This design was run with modified .lib files in place of the original ASAP7 PDK's. Gate delays, capacitances and power were changed (see the excerpt below), so these are not the results of the original ASAP7. The PDK's .lef, .gds and wire RC files are unchanged.

$ cat src/rtl/keypad_mem_writer.sv
// keypad_mem_writer: debounced 4-digit BCD keypad entry, committed as a binary word
// to successive memory addresses until DEPTH words have been written.
module keypad_mem_writer #(
   parameter int DEBOUNCE_CYCLES = 650000,
   parameter int DEPTH = 32,
   parameter int ADDR_W = 5,
   parameter int DATA_W = 32
) (
   input  logic              clk,
   input  logic              reset,
   input  logic              button1,
   input  logic              button2,
   input  logic              button3,
   input  logic              button4,
   input  logic              button,
   output logic              mem_we,
   output logic [ADDR_W-1:0] mem_addr,
   output logic [DATA_W-1:0] mem_wdata,
   output logic [15:0]       entry_bcd,
   output logic              busy,
   output logic              done
);
   localparam int CW = $clog2(DEBOUNCE_CYCLES + 1);
   typedef enum logic [1:0] {IDLE, CONVERT, WRITE} state_t;
   logic [4:0] raw, press;
   assign raw = {button, button4, button3, button2, button1};
   for (genvar i = 0; i < 5; i++) begin : g_db
      logic [CW-1:0] cnt_q, cnt_d;
      logic samp_q, db_q, db_d, press_q;
      always_comb begin
         cnt_d = (raw[i] != samp_q) ? CW'(1) :
                 (cnt_q == CW'(DEBOUNCE_CYCLES)) ? cnt_q : cnt_q + CW'(1);
         db_d = (cnt_d == CW'(DEBOUNCE_CYCLES)) ? raw[i] : db_q;
      end
      always_ff @(posedge clk) begin
         if (reset) begin
            cnt_q   <= '0;
            samp_q  <= 1'b0;
            db_q    <= 1'b0;
            press_q <= 1'b0;
         end else begin
            cnt_q   <= cnt_d;
            samp_q  <= raw[i];
            db_q    <= db_d;
            press_q <= db_d & ~db_q;
         end
      end
      assign press[i] = press_q;
   end
   state_t            state_q;
   logic [13:0]       acc_q, acc_d;
   logic [1:0]        k_q;
   logic [3:0]        dig;
   logic [ADDR_W-1:0] ptr_q, addr_q;
   logic [DATA_W-1:0] wdata_q;
   logic [15:0]       entry_q, entry_d;
   logic              we_q, busy_q, done_q;
   // k walks thousands..units, so the nibble offset is 4*(3-k)
   assign dig   = entry_q[{~k_q, 2'b00} +: 4];
   assign acc_d = acc_q * 14'd10 + {10'd0, dig};
   always_comb begin
      entry_d = entry_q;
      for (int j = 0; j < 4; j++)
         if (press[j])
            entry_d[12-4*j +: 4] = (entry_q[12-4*j +: 4] == 4'd9) ? 4'd0 : entry_q[12-4*j +: 4] + 4'd1;
   end
   always_ff @(posedge clk) begin
      if (reset) begin
         state_q <= IDLE;
         acc_q   <= '0;
         k_q     <= '0;
         ptr_q   <= '0;
         addr_q  <= '0;
         wdata_q <= '0;
         entry_q <= '0;
         we_q    <= 1'b0;
         busy_q  <= 1'b0;
         done_q  <= 1'b0;
      end else begin
         case (state_q)
            IDLE: begin
               if (press[4] && !done_q) begin
                  state_q <= CONVERT;
                  acc_q   <= '0;
                  k_q     <= '0;
                  busy_q  <= 1'b1;
               end else begin
                  entry_q <= entry_d;
               end
            end
            CONVERT: begin
               acc_q <= acc_d;
               k_q   <= k_q + 2'd1;
               if (k_q == 2'd3) begin
                  state_q <= WRITE;
                  we_q    <= 1'b1;
                  addr_q  <= ptr_q;
                  wdata_q <= DATA_W'(acc_d);
               end
            end
            WRITE: begin
               state_q <= IDLE;
               we_q    <= 1'b0;
               busy_q  <= 1'b0;
               entry_q <= '0;
               if (ptr_q == ADDR_W'(DEPTH - 1)) done_q <= 1'b1;
               else ptr_q <= ptr_q + 1'b1;
            end
            default: state_q <= IDLE;
         endcase
      end
   end
   assign mem_we    = we_q;
   assign mem_addr  = addr_q;
   assign mem_wdata = wdata_q;
   assign entry_bcd = entry_q;
   assign busy      = busy_q;
   assign done      = done_q;
endmodule

$ cat config.mk
export PLATFORM = asap7
export DESIGN_NAME = keypad_mem_writer
export DESIGN_NICKNAME = d
export VERILOG_FILES = /design/src/rtl/keypad_mem_writer.sv
export SDC_FILE = /design/constraint.sdc
export NUM_CORES = 1
export LEC_CHECK = 0
export BC_NLDM_LIB_FILES = /design/modified/asap7sc7p5t_AO_RVT_FF_nldm_211120.lib /design/modified/asap7sc7p5t_INVBUF_RVT_FF_nldm_220122.lib /design/modified/asap7sc7p5t_OA_RVT_FF_nldm_211120.lib /design/modified/asap7sc7p5t_SIMPLE_RVT_FF_nldm_211120.lib /design/modified/asap7sc7p5t_SEQ_RVT_FF_nldm_220123.lib
export BUFFER_PORTS_ARGS = -buffer_cell BUFx2_ASAP7_75t_R
export CAP_MARGIN = 20
export CORE_AREA = 1 1 16.5 16.7
export CORNER = BC
export DETAILED_ROUTE_END_ITERATION = 10
export DIE_AREA = 0 0 17.5 17.7
export PLACE_DENSITY = 0.85
export SLEW_MARGIN = 0
export SYNTH_ARGS = -nofsm -noshare
export SYNTH_HDL_FRONTEND = slang
export SYNTH_SLANG_ARGS = --single-unit
export TNS_END_PERCENT = 5
$ cat constraint.sdc
# times in ps, capacitances in fF
create_clock -name clk -period 430 [get_ports clk]
set_clock_uncertainty 20 [all_clocks]
set_input_delay 0 -clock clk [delete_from_list [all_inputs] [get_ports clk]]
set_output_delay 0 -clock clk [all_outputs]
set_load 0.5 [all_outputs]
$ cat asap7_excerpts/config.mk
# Some lines of asap7/config.mk
# The design's config.mk overrides what is set with ?=.
export DONT_USE_CELLS          = *x1p*_ASAP7* *xp*_ASAP7*
export DONT_USE_CELLS          += SDF* ICG*
export IO_PLACER_H             ?= M4
export IO_PLACER_V             ?= M5
export MIN_ROUTING_LAYER       ?= M2
export MIN_CLK_ROUTING_LAYER   ?= M4
export MAX_ROUTING_LAYER       ?= M7
$ cat asap7_excerpts/tech.lef
# Some lines of asap7/lef/asap7_tech_1x_201209.lef
LAYER M2
  TYPE ROUTING ;
  DIRECTION HORIZONTAL ;
  WIDTH 0.018 ;
  PITCH 0.045 0.036 ;
END M2
LAYER M3
  TYPE ROUTING ;
  DIRECTION VERTICAL ;
  PITCH 0.036 ;
  WIDTH 0.018 ;
END M3
LAYER M4
  TYPE ROUTING ;
  DIRECTION HORIZONTAL ;
  PITCH 0.048 ;
  WIDTH 0.024 ;
END M4
LAYER M5
  TYPE ROUTING ;
  DIRECTION VERTICAL ;
  PITCH 0.048 ;
  WIDTH 0.024 ;
END M5
LAYER M6
  TYPE ROUTING ;
  DIRECTION HORIZONTAL ;
  PITCH 0.064 ;
  WIDTH 0.032 ;
END M6
LAYER M7
  TYPE ROUTING ;
  DIRECTION VERTICAL ;
  PITCH 0.064 ;
  WIDTH 0.032 ;
  TYPE ROUTING ;
  DIRECTION VERTICAL ;
END M7
# Some lines of asap7/lef/asap7sc7p5t_28_R_1x_220121a.lef
SITE asap7sc7p5t
  CLASS CORE ;
  SIZE 0.054 BY 0.270 ;
END asap7sc7p5t
$ cat asap7_excerpts/setRC.tcl
# Some lines of asap7/setRC.tcl
# kohm/um and fF/um, for estimates until the routed wires are extracted.
set_layer_rc -layer M2 -resistance 4.62311E-02 -capacitance 1.84542E-01
set_layer_rc -layer M3 -resistance 3.63251E-02 -capacitance 1.53955E-01
set_layer_rc -layer M4 -resistance 2.03083E-02 -capacitance 1.89434E-01
set_layer_rc -layer M5 -resistance 1.93005E-02 -capacitance 1.71593E-01
set_layer_rc -layer M6 -resistance 1.18619E-02 -capacitance 1.76146E-01
set_layer_rc -layer M7 -resistance 1.25311E-02 -capacitance 1.47030E-01
set_wire_rc -signal -resistance 3.23151E-02 -capacitance 1.73323E-01
set_wire_rc -clock -resistance 5.13971E-02 -capacitance 1.44549E-01
$ cat asap7_excerpts/modified/cells.lib
/* modified .lib (not the original values) */
/* Excerpt of the modified library that the flow read. It holds, for a selection of cell families,
   the type with the most instances after synthesis (run 1). It also covers part of the worst setup
   path after synthesis (run 1). Some of that path's arcs have their delay table, with only the
   index points near the path's slews and loads. Where several tables fit an arc's edges, the
   slowest sets its delay; tables that set no delay on this path are left out. Further tables are
   examples, with their first few index points only. All files have the units and conditions of the
   first. Other cells, attributes and tables are omitted. */
/* /design/modified/asap7sc7p5t_AO_RVT_FF_nldm_211120.lib (modified) */
library (asap7sc7p5t_AO_RVT_FF_nldm_211120) {
  delay_model : table_lookup;
  capacitive_load_unit (1,ff);
  leakage_power_unit : "1pW";
  time_unit : "1ps";
  voltage_unit : "1V";
  nom_voltage : 0.77;
  lu_table_template (delay_template_7x7_x1) {
    variable_1 : input_net_transition;
    variable_2 : total_output_net_capacitance;
  }
  cell (AO21x1_ASAP7_75t_R) {
    area : 0.08748;
    leakage_power () {
      value : 47.5688;
    }
    pin (Y) {
      direction : output;
      function : "(A1 * A2) + (B)";
    }
    pin (A1) {
      direction : input;
      capacitance : 0.570407;
    }
    pin (A2) {
      direction : input;
      capacitance : 0.583439;
    }
    pin (B) {
      direction : input;
      capacitance : 0.583706;
    }
  }
  cell (AO221x1_ASAP7_75t_R) {
    area : 0.1458;
    pin (Y) {
      direction : output;
      function : "(A1 * A2) + (B1 * B2) + (C)";
      timing () {
        related_pin : "C";
        timing_sense : positive_unate;
        timing_type : combinational;
        when : "(A1 * !A2 * B1 * !B2)";
        cell_fall (delay_template_7x7_x1) {
          index_1 ("5, 10, 20");
          index_2 ("0.72, 1.44");
          values ( \
            "21.6079, 24.2505", \
            "22.7662, 25.4184", \
            "25.0971, 27.7418" \
          );
        }
      }
    }
    pin (A1) {
      direction : input;
      capacitance : 0.482446;
    }
    pin (A2) {
      direction : input;
      capacitance : 0.450995;
    }
    pin (B1) {
      direction : input;
      capacitance : 0.5248;
    }
    pin (B2) {
      direction : input;
      capacitance : 0.494579;
    }
    pin (C) {
      direction : input;
      capacitance : 0.491659;
    }
  }
}
/* /design/modified/asap7sc7p5t_INVBUF_RVT_FF_nldm_220122.lib (modified) */
library (asap7sc7p5t_INVBUF_RVT_FF_nldm_211120) {
  lu_table_template (delay_template_7x7_x1) {
    variable_1 : input_net_transition;
    variable_2 : total_output_net_capacitance;
  }
  cell (BUFx2_ASAP7_75t_R) {
    area : 0.0729;
    leakage_power () {
      value : 72.1922;
    }
    pin (Y) {
      direction : output;
      function : "A";
      timing () {
        related_pin : "A";
        timing_sense : positive_unate;
        timing_type : combinational;
        cell_fall (delay_template_7x7_x1) {
          index_1 ("5, 10, 20, 40");
          index_2 ("5.76, 11.52, 23.04");
          values ( \
            "17.4789, 23.7267, 35.8395", \
            "18.9282, 25.1741, 37.3003", \
            "21.7515, 27.9594, 40.079", \
            "26.2633, 32.5527, 44.6878" \
          );
        }
      }
    }
    pin (A) {
      direction : input;
      capacitance : 0.577042;
    }
  }
  cell (INVx1_ASAP7_75t_R) {
    area : 0.04374;
    leakage_power () {
      value : 34.5732;
    }
    pin (Y) {
      direction : output;
      function : "!A";
      timing () {
        related_pin : "A";
        timing_sense : negative_unate;
        timing_type : combinational;
        cell_rise (delay_template_7x7_x1) {
          index_1 ("5, 10");
          index_2 ("0.72, 1.44, 2.88");
          values ( \
            "4.73622, 6.5371, 10.0635", \
            "6.08402, 8.07062, 11.5811" \
          );
        }
      }
    }
    pin (A) {
      direction : input;
      capacitance : 0.670042;
    }
  }
}
/* /design/modified/asap7sc7p5t_OA_RVT_FF_nldm_211120.lib (modified) */
library (asap7sc7p5t_OA_RVT_FF_nldm_211120) {
  lu_table_template (delay_template_7x7_x1) {
    variable_1 : input_net_transition;
    variable_2 : total_output_net_capacitance;
  }
  cell (OA211x2_ASAP7_75t_R) {
    area : 0.11664;
    pin (Y) {
      direction : output;
      function : "(A1 * B * C) + (A2 * B * C)";
      timing () {
        related_pin : "B";
        timing_sense : positive_unate;
        timing_type : combinational;
        when : "(A1 * !A2 * C)";
        cell_rise (delay_template_7x7_x1) {
          index_1 ("5, 10");
          index_2 ("1.44, 2.88");
          values ( \
            "14.3894, 16.4585", \
            "15.1234, 17.1918" \
          );
        }
      }
    }
    pin (A1) {
      direction : input;
      capacitance : 0.611518;
    }
    pin (A2) {
      direction : input;
      capacitance : 0.644573;
    }
    pin (B) {
      direction : input;
      capacitance : 0.493829;
    }
    pin (C) {
      direction : input;
      capacitance : 0.505405;
    }
  }
  cell (OAI21x1_ASAP7_75t_R) {
    area : 0.11664;
    leakage_power () {
      value : 48.5345;
    }
    pin (Y) {
      direction : output;
      function : "(!A1 * !A2) + (!B)";
    }
    pin (A1) {
      direction : input;
      capacitance : 1.40031;
    }
    pin (A2) {
      direction : input;
      capacitance : 1.21918;
    }
    pin (B) {
      direction : input;
      capacitance : 1.55815;
    }
  }
}
/* /design/modified/asap7sc7p5t_SIMPLE_RVT_FF_nldm_211120.lib (modified) */
library (asap7sc7p5t_SIMPLE_RVT_FF_nldm_250407) {
  lu_table_template (delay_template_7x7) {
    variable_1 : input_net_transition;
    variable_2 : total_output_net_capacitance;
  }
  power_lut_template (power_template_7x7) {
    variable_1 : input_transition_time;
    variable_2 : total_output_net_capacitance;
  }
  cell (AND3x1_ASAP7_75t_R) {
    area : 0.08748;
    cell_leakage_power : 49.6514;
    leakage_power () {
      value : 49.6514;
    }
    pin (Y) {
      direction : output;
      function : "(A * B * C)";
      timing () {
        related_pin : "B";
        timing_sense : positive_unate;
        timing_type : combinational;
        cell_fall (delay_template_7x7) {
          index_1 ("20, 40, 80");
          index_2 ("0.72, 1.44, 2.88");
          values ( \
            "12.2829, 13.8833, 16.7625", \
            "15.2485, 16.9079, 19.8285", \
            "19.2748, 21.046, 24.0566" \
          );
        }
      }
    }
    pin (A) {
      direction : input;
      capacitance : 0.77092;
    }
    pin (B) {
      direction : input;
      capacitance : 0.722687;
    }
    pin (C) {
      direction : input;
      capacitance : 0.761592;
    }
  }
  cell (FAx1_ASAP7_75t_R) {
    area : 0.20412;
    pin (CON) {
      direction : output;
      function : "(!A * !B) + (!A * !CI) + (!B * !CI)";
      timing () {
        related_pin : "B";
        timing_sense : negative_unate;
        timing_type : combinational;
        when : "(!A * CI)";
        cell_rise (delay_template_7x7) {
          index_1 ("10, 20");
          index_2 ("1.44, 2.88");
          values ( \
            "20.2073, 27.7432", \
            "23.1567, 30.7468" \
          );
        }
      }
    }
    pin (SN) {
      direction : output;
      function : "(A * B * !CI) + (A * !B * CI) + (!A * B * CI) + (!A * !B * !CI)";
    }
    pin (A) {
      direction : input;
      capacitance : 1.85938;
    }
    pin (B) {
      direction : input;
      capacitance : 2.0402;
    }
    pin (CI) {
      direction : input;
      capacitance : 1.50267;
    }
  }
  cell (MAJx2_ASAP7_75t_R) {
    area : 0.13122;
    cell_leakage_power : 117.821;
    leakage_power () {
      value : 117.821;
    }
    pin (Y) {
      direction : output;
      function : "(A * B) + (A * C) + (B * C)";
    }
    pin (A) {
      direction : input;
      capacitance : 0.600681;
    }
    pin (B) {
      direction : input;
      capacitance : 1.13814;
    }
    pin (C) {
      direction : input;
      capacitance : 0.980125;
    }
  }
  cell (NAND2x1_ASAP7_75t_R) {
    area : 0.08748;
    cell_leakage_power : 58.4182;
    leakage_power () {
      value : 58.4182;
    }
    pin (Y) {
      direction : output;
      function : "(!A) + (!B)";
      timing () {
        related_pin : "B";
        timing_sense : negative_unate;
        timing_type : combinational;
        cell_rise (delay_template_7x7) {
          index_1 ("20, 40");
          index_2 ("0.72, 1.44, 2.88");
          values ( \
            "5.92726, 7.5756, 10.1862", \
            "7.86452, 10.0241, 13.4514" \
          );
        }
      }
      internal_power () {
        related_pin : "B";
        rise_power (power_template_7x7) {
          index_1 ("5, 10, 20");
          index_2 ("0.72, 1.44");
          values ( \
            "0.235683, 0.257677", \
            "0.214957, 0.234039", \
            "0.207629, 0.219045" \
          );
        }
      }
    }
    pin (A) {
      direction : input;
      capacitance : 1.46741;
    }
    pin (B) {
      direction : input;
      capacitance : 1.46955;
    }
  }
  cell (NOR2x1_ASAP7_75t_R) {
    area : 0.08748;
    cell_leakage_power : 33.0285;
    leakage_power () {
      value : 33.0285;
    }
    pin (Y) {
      direction : output;
      function : "(!A * !B)";
      timing () {
        related_pin : "A";
        timing_sense : negative_unate;
        timing_type : combinational;
        cell_fall (delay_template_7x7) {
          index_1 ("5, 10, 20");
          index_2 ("0.72, 1.44, 2.88");
          values ( \
            "6.68788, 8.40087, 11.7066", \
            "8.13561, 9.86554, 13.191", \
            "10.3378, 12.5307, 16.2085" \
          );
        }
      }
    }
    pin (A) {
      direction : input;
      capacitance : 1.13302;
    }
    pin (B) {
      direction : input;
      capacitance : 1.14836;
    }
  }
  cell (OR3x1_ASAP7_75t_R) {
    area : 0.08748;
    cell_leakage_power : 46.5963;
    leakage_power () {
      value : 46.5963;
    }
    pin (Y) {
      direction : output;
      function : "(A) + (B) + (C)";
      timing () {
        related_pin : "C";
        timing_sense : positive_unate;
        timing_type : combinational;
        cell_fall (delay_template_7x7) {
          index_1 ("10, 20, 40");
          index_2 ("1.44, 2.88, 5.76");
          values ( \
            "22.9666, 27.1822, 34.4949", \
            "24.6406, 28.8582, 36.1772", \
            "27.2497, 31.589, 39.0114" \
          );
        }
      }
    }
    pin (A) {
      direction : input;
      capacitance : 0.68638;
    }
    pin (B) {
      direction : input;
      capacitance : 0.643846;
    }
    pin (C) {
      direction : input;
      capacitance : 0.678581;
    }
  }
  cell (TIELOx1_ASAP7_75t_R) {
    area : 0.04374;
    cell_leakage_power : 1.01739;
    leakage_power () {
      value : 1.01739;
    }
    pin (L) {
      direction : output;
      function : "0";
    }
  }
  cell (XNOR2x2_ASAP7_75t_R) {
    area : 0.16038;
    cell_leakage_power : 158.996;
    leakage_power () {
      value : 158.996;
    }
    pin (Y) {
      direction : output;
      function : "(A * B) + (!A * !B)";
      timing () {
        related_pin : "A";
        timing_sense : non_unate;
        timing_type : combinational;
        cell_rise (delay_template_7x7) {
          index_1 ("5, 10, 20");
          index_2 ("1.44, 2.88");
          values ( \
            "12.0265, 13.3416", \
            "12.6966, 14.0148", \
            "13.8695, 15.186" \
          );
        }
      }
      internal_power () {
        related_pin : "B";
        rise_power (power_template_7x7) {
          index_1 ("5, 10, 20");
          index_2 ("1.44, 2.88, 5.76");
          values ( \
            "0.768756, 0.780888, 0.791184", \
            "0.761412, 0.772818, 0.783744", \
            "0.75696, 0.768594, 0.779622" \
          );
        }
      }
    }
    pin (A) {
      direction : input;
      capacitance : 1.0606;
    }
    pin (B) {
      direction : input;
      capacitance : 0.994053;
    }
  }
}
/* /design/modified/asap7sc7p5t_SEQ_RVT_FF_nldm_220123.lib (modified) */
library (asap7sc7p5t_SEQ_RVT_FF_nldm_220123) {
  lu_table_template (delay_template_7x7) {
    variable_1 : input_net_transition;
    variable_2 : total_output_net_capacitance;
  }
  power_lut_template (passive_power_template_7x1) {
    variable_1 : input_transition_time;
  }
  cell (DFFHQNx1_ASAP7_75t_R) {
    area : 0.2916;
    leakage_power () {
      value : 153.712;
    }
    pin (QN) {
      direction : output;
      function : "IQN";
      timing () {
        related_pin : "CLK";
        timing_sense : non_unate;
        timing_type : rising_edge;
        cell_fall (delay_template_7x7) {
          index_1 ("5, 10, 20");
          index_2 ("0.72, 1.44");
          values ( \
            "19.6548, 21.8313", \
            "20.5851, 22.7634", \
            "22.2412, 24.4202" \
          );
        }
      }
    }
    pin (CLK) {
      direction : input;
      capacitance : 0.579431;
      internal_power () {
        when : "(!D * !QN)";
        fall_power (passive_power_template_7x1) {
          index_1 ("5, 10");
          values ( \
            "0.70074, 0.695084" \
          );
        }
      }
    }
    pin (D) {
      direction : input;
      capacitance : 0.689698;
    }
    ff (IQN,IQNN) {
      clocked_on : "CLK";
      next_state : "!D";
    }
  }
}
(results with the modified .lib)
# Cells and area after synthesis (run 1), for the excerpt's cell types
[synth_cells_by_type]
columns = ["cell_type", "n", "area_um2"]
rows = [
  ["DFFHQNx1", 175, 51.030],
  ["INVx1", 113, 4.943],
  ["NAND2x1", 88, 7.698],
  ["AND3x1", 80, 6.998],
  ["OR3x1", 70, 6.124],
  ["NOR2x1", 68, 5.949],
  ["BUFx2", 67, 4.884],
  ["XNOR2x2", 51, 8.179],
  ["OAI21x1", 33, 3.849],
  ["OA211x2", 31, 3.616],
  ["AO21x1", 26, 2.274],
  ["AO221x1", 7, 1.021],
  ["MAJx2", 5, 0.656],
  ["FAx1", 3, 0.612],
  ["TIELOx1", 1, 0.044],
  ["types not in the excerpt (21)", 310, 35.298],
  ["total", 1128, 143.176],
]

# Cell delays on the worst setup path before layout (run 1)
# OpenSTA, ideal clock, no wires.
[synth_launch]
kind = "register -> register"
launch_clock_arrival_ps = 0.0
[synth_path_arcs]
columns = ["cell_type", "arc", "edges", "input_slew_ps", "fanout", "output_load_fF", "arc_delay_ps", "t_out_ps"]
rows = [
  ["DFFHQNx1", "CLK->QN", "rise->fall", 0.0, 1, 0.58, 18.3, 18.3],
  ["BUFx2", "A->Y", "fall->fall", 7.3, 10, 9.66, 22.4, 40.7],
  ["BUFx2", "A->Y", "fall->fall", 24.0, 10, 9.56, 26.8, 67.4],
  ["NAND2x1", "B->Y", "fall->rise", 24.0, 1, 0.49, 5.8, 73.2],
  ["OA211x2", "B->Y", "rise->rise", 6.3, 1, 1.09, 14.1, 87.3],
  ["NOR2x1", "A->Y", "rise->fall", 6.7, 1, 2.04, 10.3, 97.6],
  ["FAx1", "B->CON", "fall->rise", 13.9, 1, 1.50, 21.7, 119.2],
  ["FAx1", "CI->CON", "rise->fall", 34.0, 3, 3.05, 29.4, 148.6],
  ["OR3x1", "A->Y", "fall->fall", 41.3, 5, 5.36, 39.9, 188.5],
  ["OR4x1", "D->Y", "fall->fall", 30.8, 3, 2.32, 34.5, 223.0],
  ["OR3x1", "C->Y", "fall->fall", 18.0, 2, 1.58, 24.7, 247.7],
  ["OR3x1", "C->Y", "fall->fall", 12.7, 4, 4.02, 30.5, 278.2],
  ["AND3x1", "B->Y", "fall->fall", 24.0, 1, 0.49, 12.4, 290.6],
  ["AO221x1", "C->Y", "fall->fall", 4.8, 1, 0.69, 21.4, 312.1],
]
[synth_path_end]
arrival_time_ps = 312.1
required_time_ps = 404.0
slack_ps = 92.0

(results with the modified .lib)
==> reports/results.ini, run 1 <==
[status]
status = complete, no violations

[cts]
cts_num_sinks = 175
cts_buffers = 17
clk_latency_ps = 58
cts_resized = 0
h-tree-depth = 4
cts_setup_buffers = 0
cts_tree = done
clockBufferDepth = 2
root_buffer = BUFx4
clk_pin_slew_ps = 13
postCtsHoldBufs = 39

[logic_synthesis]
ys_top_cells_by_count = 175 x DFFHQNx1, 113 x INVx1, 88 x NAND2x1, 80 x AND3x1
synthArstFlopShare_pct = 0
ys_seq_area_share_pct = 35.6
synth_comb_area_leader = simple AND/OR/NAND/NOR gates
syn_area_um2 = 143
synthXorXnorAreaFrac_pct = 9.41
synth-seq-cells = 175
synthFlopType = DFFHQNx1
ys_types = 36
synth_compound_area_share_pct = 14.4
yosys.area_share.simple_pct = 32.5
synth.most_common_cell = DFFHQNx1
yosysTopAreaCell = DFFHQNx1
synthCells = 1128
ys_warn_count = 1
synth_area_leaders = DFFHQNx1 36%, XNOR2x2 5.7%, NAND2x1 5.4%
yosys.area_share.adder_pct = 0.886
netlist.area_leader.share_pct = 35.6
syn_area_per_cell_um2 = 0.127

[floorplanning]
core_um2 = 238
design.die.area_um2 = 310
die_height_um = 17.7
row_count = 57
io_pins = 63
die_x_um = 17.5
start_util_pct = 60.2

[setup_path]
cp-end-kind = flop
cp_max_fo = 19
worst_ep_required_time_ps = 463
crit_path_start_kind = flop
r2r_cells = 11
arrival_ps = 391
crit_type = reg -> reg

[final_layout]
fin_area_um2 = 154
fin_nets = 1189
num_antenna_cells = 0
drive_gt1_share_pct = 32.6
area_growth_pct = 7.38
final_util_pct = 64.7

[power_and_ir_drop]
p_leak_uw = 0.0836
p_per_area_mw_per_mm2 = 7630
irDropWorstVdd_mv = 3.27

[route]
wire_per_inst_um = 1.81
wl_mm = 2.37
routed-via-count = 9506
via_per_inst = 7.28
drc = 0
dr.first_iter.drc_count = 215
drt_pass1_iterations = 5
ant_nets = 0

[sta]
period_needed_ps = 358
setup_violations = 0
worst_hold_slack_ps = 1.34
clock.fmax_ghz = 2.79
slew-limit-headroom_pct = 46.3
worst_pin_slew_ps = 172
setup-tns-final_ps = 0
slew_violations = 0
rsz0062_at_grt = false
hold_viol_final = 0
finalCritPeriodShare_pct = 83.3
layout_setup_ws_ps = 71.9

[grt]
gr-total-overflow = 0
grt_pass1_wl_mm = 3.92
grt_max_degree = 35
grt_pass1_vias = 8914
grtUsageTotal_pct = 9.29

[place]
pre_cts_slack_ps = 77.4
place.gp.congestion = 0.572
place_area_um2 = 145
hpwlAfterDp_mm = 1.71
port_buffers = 44

[hold_path]
hold_class = in -> reg
hold-path-cell-count = 8

[run]
maxCapViolations = 0

==> sequential cells by signal, indices dropped and copies added, names as in the netlist <==
signal and cells:
acc_q 13, busy 1, done 1, entry_bcd 16, g_db.cnt_q 100, g_db.db_q 5
g_db.press_q 5, g_db.samp_q 5, k_q 2, mem_addr 5, mem_wdata 14, mem_we 1
ptr_q 5, state_q 2
==> cell usage in the layout, fill, tap and decap left out, types with 6 or more instances in the layout <==
| cell | Yosys | final |
|---|---|---|
| OA21x2 | 30 | 30 |
| OR3x1 | 70 | 70 |
| OR4x1 | 30 | 30 |
| DFFHQNx1 | 175 | 175 |
| OA211x2 | 31 | 31 |
| XNOR2x2 | 51 | 51 |
| TIELOx1 | 1 | 18 |
| BUFx2 | 67 | 84 |
| AO22x1 | 6 | 6 |
| INVx1 | 113 | 113 |
| AND3x1 | 80 | 80 |
| AND2x2 | 70 | 70 |
| OAI21x1 | 33 | 33 |
| AOI21x1 | 12 | 12 |
| NOR3x1 | 9 | 9 |
| AND5x1 | 6 | 6 |
| NAND2x1 | 88 | 88 |
| OR5x1 | 22 | 22 |
| BUFx10 | 0 | 16 |
| AND4x1 | 13 | 13 |
| OAI22x1 | 9 | 9 |
| AOI211x1 | 9 | 9 |
| OR2x2 | 43 | 43 |
| AO221x1 | 7 | 7 |
| NOR2x1 | 68 | 68 |
| XOR2x2 | 33 | 33 |
| AO21x1 | 26 | 26 |
==> where the power goes <==
part	switching (µW)	total, µW	internal (µW)	leakage, µW
Sequential	7.35	601	594	0.0294
Clock	266	522	256	0.00386
Combinational	31.7	50.3	18.6	0.0504
==> critical path, cell delays in order, from the launching register on <==
cell and delay [ps]:
DFFHQNx1 55, OA211x2 23, NOR2x1 10, OR2x2 18, FAx1 21, FAx1 34
OR3x1 43, OR4x1 37, OR3x1 26, OR3x1 31, AND4x1 15, OR3x1 20
==> worst paths after layout <==
path / startpoint / to / slack, ps
worst max-delay path: k_q[0] / acc_q[12] / 72
worst min-delay path: button1 / g_db[0].cnt_q[15] / 1
worst max register to register: k_q[0] / acc_q[12] / 72
worst min register to register: g_db[4].db_q / g_db[4].press_q / 3
==> logic make-up after synthesis <==
| family | count (synthesis) |
|---|---|
| other | 1 |
| adder cells (fa/ha/maj) | 8 |
| flip-flops | 175 |
| XOR/XNOR | 84 |
| AND/OR/NAND/NOR | 504 |
| buffers and inverters | 183 |
| AO/OA/AOI/OAI | 173 |
==> per-stage QoR <==
stage               instances  power, µW
finish                   1306       1170
global route             1306       1200
CTS                      1306       1180
detailed placement       1235        663
global placement         1235        662
floorplan                1145        664
==> layout make-up <==
type	count	area (µm²)
multi-input combinational	769	81.9
sequential	175	51.0
inverter	113	4.94
clock buffer	21	3.79
tie	18	0.787
clock inverter	11	1.75
fill	1182	83.9
timing repair buffer	85	6.23
tap	114	3.32
==> metal layers <==
| layer | routed length (µm) | global-route usage (%) |
|---|---|---|
| M2 | 917 | 20.7 |
| M3 | 1250 | 20.1 |
| M4 | 144 | 2.11 |
| M5 | 53 | 2.05 |
| M6 | 0 | 0 |
| M7 | 0 | 0 |
(Power assumes the default switching activity.)
==> run 2: changes to the inputs <==
Clock period 430 ps to 370 ps, I/O delays scaled along.
(results with the modified .lib)
==> run 2 against run 1 <==
  * Core utilization is 0.96 points higher
  * Clock power is 25% higher
  * Final cell count is 0.46% higher
  * First-iteration DRC count is 40% higher
  * Combinational power is 18% higher
  * Die area stayed put
  * Critical path depth is 1 higher
  * Power is 20% higher
  * Wire length is 0.84% higher
  * Critical path type unchanged
  * Critical endpoint is now mem_wdata[12]
  * Largest power group unchanged
==> reports/results.ini, run 2 (synthesized netlist as in run 1, its figures left out) <==
[cts]
postCtsHoldBufs = 43  ; +10%
cts_buffers = 17  ; unchanged
cts_setup_buffers = 0  ; unchanged
clockBufferDepth = 2  ; unchanged
cts_resized = 0  ; unchanged
cts_num_sinks = 175  ; unchanged
clk_pin_slew_ps = 15  ; +2 ps
h-tree-depth = 4  ; unchanged
clk_latency_ps = 58  ; about the same
cts_tree = done
root_buffer = BUFx4

[sta]
slew_violations = 0  ; unchanged
period_needed_ps = 349  ; -9.06 ps
setup_violations = 0  ; unchanged
worst_pin_slew_ps = 115  ; -56.4 ps
clock.fmax_ghz = 2.87  ; +2.6%
hold_viol_final = 0  ; unchanged
finalCritPeriodShare_pct = 94.3  ; +11 points
slew-limit-headroom_pct = 63.9  ; +18 points
setup-tns-final_ps = 0  ; unchanged
rsz0062_at_grt = false

[setup_path]
crit_slowest_cell = DFFHQNx1
crit_path_start_kind = flop
worst-path-buf-inv = 1  ; +1
max_stage_delay_ps = 43  ; -12 ps
cp_max_fo = 12  ; -7
cp_cell_sequence = BUFx3 -> NAND2x1 -> OA211x2 -> NOR2x1 -> FAx1 -> FAx1 -> OR3x1 -> OR4x1 -> OR3x1 -> OR3x1 -> AND3x1 -> AO221x1
worst_ep_required_time_ps = 404  ; -59 ps
cpMostUsedCell = OR3x1
crit_family = simple AND/OR/NAND/NOR gates
cp-end-kind = flop
crit_type = reg -> reg
arrival_ps = 383  ; -8 ps

[final_layout]
largest_register_ffs = 100  ; unchanged
drive_gt1_share_pct = 32.9  ; +0.34 points
fin_nets = 1195  ; +0.50%
final_common_cell = DFFHQNx1
num_antenna_cells = 0  ; unchanged
area_growth_pct = 8.97
top_register = g_db.cnt_q
layout_common_cells = 175 x DFFHQNx1, 113 x INVx1, 88 x NAND2x1

[power_and_ir_drop]
p_switching_uw = 403  ; +32%
power_uw = 1410  ; +20%
p_leak_uw = 0.0847  ; +1.3%
p_sw_share_pct = 28.6  ; +2.6 points
power.share.clock_pct = 46.2  ; +1.7 points
seq_power_share_pct = 49.6  ; -1.6 points
comb_power_share_pct = 4.2  ; about the same
p_per_area_mw_per_mm2 = 9020  ; +18%
p_int_uw = 1000  ; +16%
irDropWorstVdd_mv = 3.91  ; +19%

[route]
wl_mm = 2.39  ; +0.84%
wl_m2_um = 894  ; -2.5%
drt_pass1_iterations = 4  ; -1
routed-via-count = 9473  ; -0.35%
wire_per_inst_um = 1.82  ; +0.38%
ant_nets = 0  ; unchanged
m4_length_um = 146  ; +1.4%
dr.first_iter.drc_count = 300  ; +40%
m3_length_mm = 1.30  ; +3.8%
drc = 0  ; unchanged
via_per_inst = 7.22  ; -0.80%

[grt]
grt_max_degree = 36  ; +2.9%
grtUsageTotal_pct = 9.41  ; +0.11 points
gr-total-overflow = 0  ; unchanged
grt_pass1_wl_mm = 3.98  ; +1.6%
grt_pass1_vias = 8961  ; +0.53%

[floorplanning]
core_um2 = 238  ; unchanged
start_util_pct = 60.2  ; unchanged
die_height_um = 17.7  ; unchanged
die_x_um = 17.5  ; unchanged
design.die.area_um2 = 310  ; unchanged
row_count = 57  ; unchanged
io_pins = 63  ; unchanged

[status]
status = complete, no violations

[hold_path]
hold_class = in -> reg

[place]
place.gp.congestion = 0.563  ; -1.6%
hpwlAfterDp_mm = 1.72  ; +0.39%
port_buffers = 44  ; unchanged

[run]
maxCapViolations = 0  ; unchanged

run 2: cell count changes in the layout (fill, tap and decap cells not counted):
cell	before	now
BUFx2	84	87
BUFx3	2	3
BUFx4f	3	0
BUFx6f	0	1
CKINVDCx10	0	2
CKINVDCx5p33	2	1
CKINVDCx6p67	1	5
CKINVDCx8	0	2
INVx3	3	0
INVx5	1	3
INVx6	3	1
run 2: power by group through the flow:
stage               Sequential [µW]  Clock (µW)  Combinational, µW
finish                          697         651               59.2
global route                    697         676               62.1
CTS                             698         654               59.1
detailed placement              720           0               50.1
global placement                720           0               49.8
floorplan                       716           0               55.9
run 2: per-stage QoR:
stage / hold slack [ps] / setup slack, ps / instances / cell area [µm²] / utilization (%)
global route: 2.44 / 11.5 / 1312 / 156 / 65.6
finish: 1.03 / 21.0 / 1312 / 156 / 65.6
detailed placement: -0.429 / 21.4 / 1237 / 146 / 61.3
CTS: 0.297 / 20.3 / 1312 / 156 / 65.6
floorplan: -15.1 / 32.0 / 1145 / 144 / -
global placement: -0.581 / 25.7 / 1237 / 146 / 61.3
run 2: area by class of cell:
class / instances / area (µm²)
fillers: 1164 / 81.7
repair buffers: 91 / 6.75
tie cells: 18 / 0.787
clock buffers: 17 / 3.37
multi-input cells: 769 / 81.9
well taps: 114 / 3.32
clock inverters: 15 / 3.92
flip-flops and latches: 175 / 51.0
inverters: 113 / 4.94
run 2: tightest hold or removal path, cell delays in order:
cell and delay (ps):
BUFx2 9, BUFx2 10, BUFx2 11, BUFx2 11, BUFx3 28, NOR2x1 17
run 2: routing by layer:
layer | GRT usage (%) | vias up | part of all wire (%)
M1 | - | 3897 | -
M2 | 20.5 | 5108 | 37
M3 | 20.9 | 393 | 54
M4 | 1.95 | 75 | 6.1
M5 | 1.91 | 0 | 2.0
M6 | 0 | 0 | 0
M7 | 0 | - | 0
run 2: final timing paths:
check,cells past startpoint,from,slack [ps],to
setup / recovery,12,k_q[0],21,mem_wdata[12]
hold / removal,6,reset,1,g_db[0].cnt_q[11]
setup reg to reg,12,k_q[0],21,mem_wdata[12]
hold reg to reg,1,g_db[4].db_q,3,g_db[4].press_q
==> run 3: changes to the inputs <==
--- a/config.mk
+++ b/config.mk
@@ -10,7 +10,7 @@
 export CAP_MARGIN = 20
-export CORE_AREA = 1 1 16.5 16.7
+export CORE_AREA = 1 1 21.4 21.6
 export CORNER = BC
 export DETAILED_ROUTE_END_ITERATION = 10
-export DIE_AREA = 0 0 17.5 17.7
-export PLACE_DENSITY = 0.85
+export DIE_AREA = 0 0 22.4 22.6
+export PLACE_DENSITY = 0.56
 export SLEW_MARGIN = 0
--- a/constraint.sdc
+++ b/constraint.sdc
@@ -5,2 +5,2 @@
 set_output_delay 0 -clock clk [all_outputs]
-set_load 0.5 [all_outputs]
+set_load 10 [all_outputs]
(results with the modified .lib)
==> run 3 against run 2 <==
  * Flip-flop and latch count did not move
  * Worst setup slack improved by 2.1 ps
  * Critical path depth did not move
  * Clock power fell by 3.7%
  * Die area rose by 63%
  * Power fell by 0.64%
==> reports/results.ini, run 3 (synthesized netlist as in run 1, its figures left out) <==
[status]
status = complete, no violations

[sta]
rsz0062_at_grt = false
worst_hold_slack_ps = 2.04  ; +1.01 ps
finalCritPeriodShare_pct = 93.8  ; -0.56 points
slew-limit-headroom_pct = 53.0  ; -11 points
slew_violations = 0  ; unchanged
worst_pin_slew_ps = 150  ; +34.9 ps
setup-tns-final_ps = 0  ; unchanged
clock.fmax_ghz = 2.88  ; +0.60%
period_needed_ps = 347  ; -2.07 ps
setup_violations = 0  ; unchanged
hold_viol_final = 0  ; unchanged
layout_setup_ws_ps = 23.1  ; +2.07 ps

[setup_path]
arrival_ps = 381  ; -2 ps
crit_path_start_kind = flop
crit_type = reg -> reg
timing.rr.start = k_q[0]
rr_endpoint = mem_wdata[12]
r2r_cells = 12  ; unchanged
cp-end-kind = flop
worst_ep_required_time_ps = 404  ; about the same
cp_max_fo = 14  ; +2
rrSetupSlack_ps = 23  ; +2 ps

[final_layout]
ff_latch_area_um2 = 51.0  ; unchanged
multiInputGateArea_um2 = 81.9  ; unchanged
fillers = 2004  ; +72%
final_common_cell = DFFHQNx1
fin_nets = 1195  ; unchanged
area_growth_pct = 8.90  ; about the same
layout_common_cells = 175 x DFFHQNx1, 113 x INVx1, 88 x NAND2x1
drive_gt1_share_pct = 32.9  ; unchanged
num_antenna_cells = 0  ; unchanged
top_register = g_db.cnt_q
largest_register_ffs = 100  ; unchanged

[route]
drt_pass1_iterations = 4  ; unchanged
via_per_inst = 6.93  ; -4.0%
wl_mm = 2.62  ; +9.9%
m4_length_um = 126  ; -14%
routed-via-count = 9356  ; -1.2%
m3_length_mm = 1.31  ; +0.77%
drc = 0  ; unchanged
wl_m2_mm = 1.14  ; +27%
wire_per_inst_um = 1.94  ; +6.8%
dr.first_iter.drc_count = 189  ; -37%
ant_nets = 0  ; unchanged
highest_layer = M5

[cts]
clockBufferDepth = 2  ; unchanged
clk_latency_ps = 58  ; about the same
cts_buffers = 17  ; unchanged
root_buffer = BUFx4
cts_resized = 0  ; unchanged
cts_tree = done
cts_setup_buffers = 0  ; unchanged
h-tree-depth = 4  ; unchanged
cts_num_sinks = 175  ; unchanged
clk_pin_slew_ps = 15  ; about the same

[floorplanning]
die_height_um = 22.6  ; +28%
die_x_um = 22.4  ; +28%
start_util_pct = 34.3  ; -26 points
row_count = 76  ; +33%
io_pins = 63  ; unchanged
design.die.area_um2 = 506  ; +63%
core_um2 = 418  ; +76%

[grt]
grt_pass1_vias = 8774  ; -2.1%
grt_max_degree = 29  ; -19%
grtUsageTotal_pct = 6.30  ; -3.1 points
grt_pass1_wl_mm = 4.21  ; +5.6%
gr-total-overflow = 0  ; unchanged

[place]
pre_cts_slack_ps = 22.6  ; +1.17 ps
place.gp.congestion = 0.544  ; -3.4%
port_buffers = 44  ; unchanged
hpwlAfterDp_mm = 1.92  ; +12%

[hold_path]
hold-path-cell-count = 6  ; unchanged
hold_class = in -> reg
min-delay-start = reset
hold_end = g_db[1].cnt_q[0]

[power_and_ir_drop]
power_uw = 1400  ; -0.64%
irDropWorstVdd_mv = 3.58  ; -8.4%
p_per_area_mw_per_mm2 = 8970  ; -0.57%
p_leak_uw = 0.0845  ; -0.28%

[run]
maxCapViolations = 0  ; unchanged

==> run 3: cell types whose count changed in the layout (fill, tap and decap cells not counted) <==
cell          before  now
INVx6              1    4
INVx5              3    0
CKINVDCx5p33       1    2
BUFx3              3    5
BUFx4f             0    2
INVx3              0    2
BUFx2             87   85
CKINVDCx10         2    0
CKINVDCx6p67       5    2
CKINVDCx8          2    1
INVx4              1    2
==> run 3: stage by stage <==
stage	std cells	utilization, %	area (µm²)
6_report	1350	37.3	156
5_1_grt	1350	37.3	156
4_1_cts	1350	37.3	156
3_5_place_dp	1277	35.2	147
3_3_place_gp	1277	35.2	147
2_1_floorplan	1145	-	144
==> run 3: timing repair <==
item,in CTS,in global routing
hold buffers,41,0
endpoints found under the hold margin,129,0
setup endpoints to repair,0,0
==> run 3: cell type report <==
class	count	area share, %
multi-input combinational	769	52.5
sequential	175	32.7
timing repair buffer	91	4.35
inverter	113	3.17
tap	152	2.84
clock buffer	19	2.31
clock inverter	13	1.57
tie	18	0.505
==> run 3: how the worst max path moves through the flow <==
stage	from	to	slack, ps	cells past startpoint
2_1_floorplan	entry_bcd[9]	mem_wdata[12]	23	12
5_1_grt	k_q[0]	acc_q[12]	13	12
3_3_place_gp	k_q[0]	mem_wdata[12]	24	12
4_1_cts	k_q[0]	mem_wdata[12]	23	12
3_5_place_dp	k_q[0]	mem_wdata[12]	23	12
6_report	k_q[0]	mem_wdata[12]	23	12
==> run 3: worst max-delay path, stage by stage, from the launching register on <==
cell,delay [ps]
DFFHQNx1,45
BUFx6f,22
NAND2x1,4
OA211x2,14
NOR2x1,11
FAx1,22
FAx1,32
OR3x1,42
OR4x1,36
OR3x1,25
OR3x1,31
AND3x1,13
AO221x1,22
==> run 3: per-layer routing <==
metal  vias to the layer above  GRT usage [%]
M7                           -              0
M6                           0              0
M5                           0           1.46
M4                          58           1.43
M3                         291           13.1
M2                        5111           14.5
M1                        3896              -
==> run 3: where the power goes <==
group / internal [µW] / switching, µW / total, µW / leakage, µW
combinational: 22.2 / 51.3 / 73.6 / 0.0511
sequential: 689 / 8.42 / 698 / 0.0294
clock: 294 / 333 / 627 / 0.00405
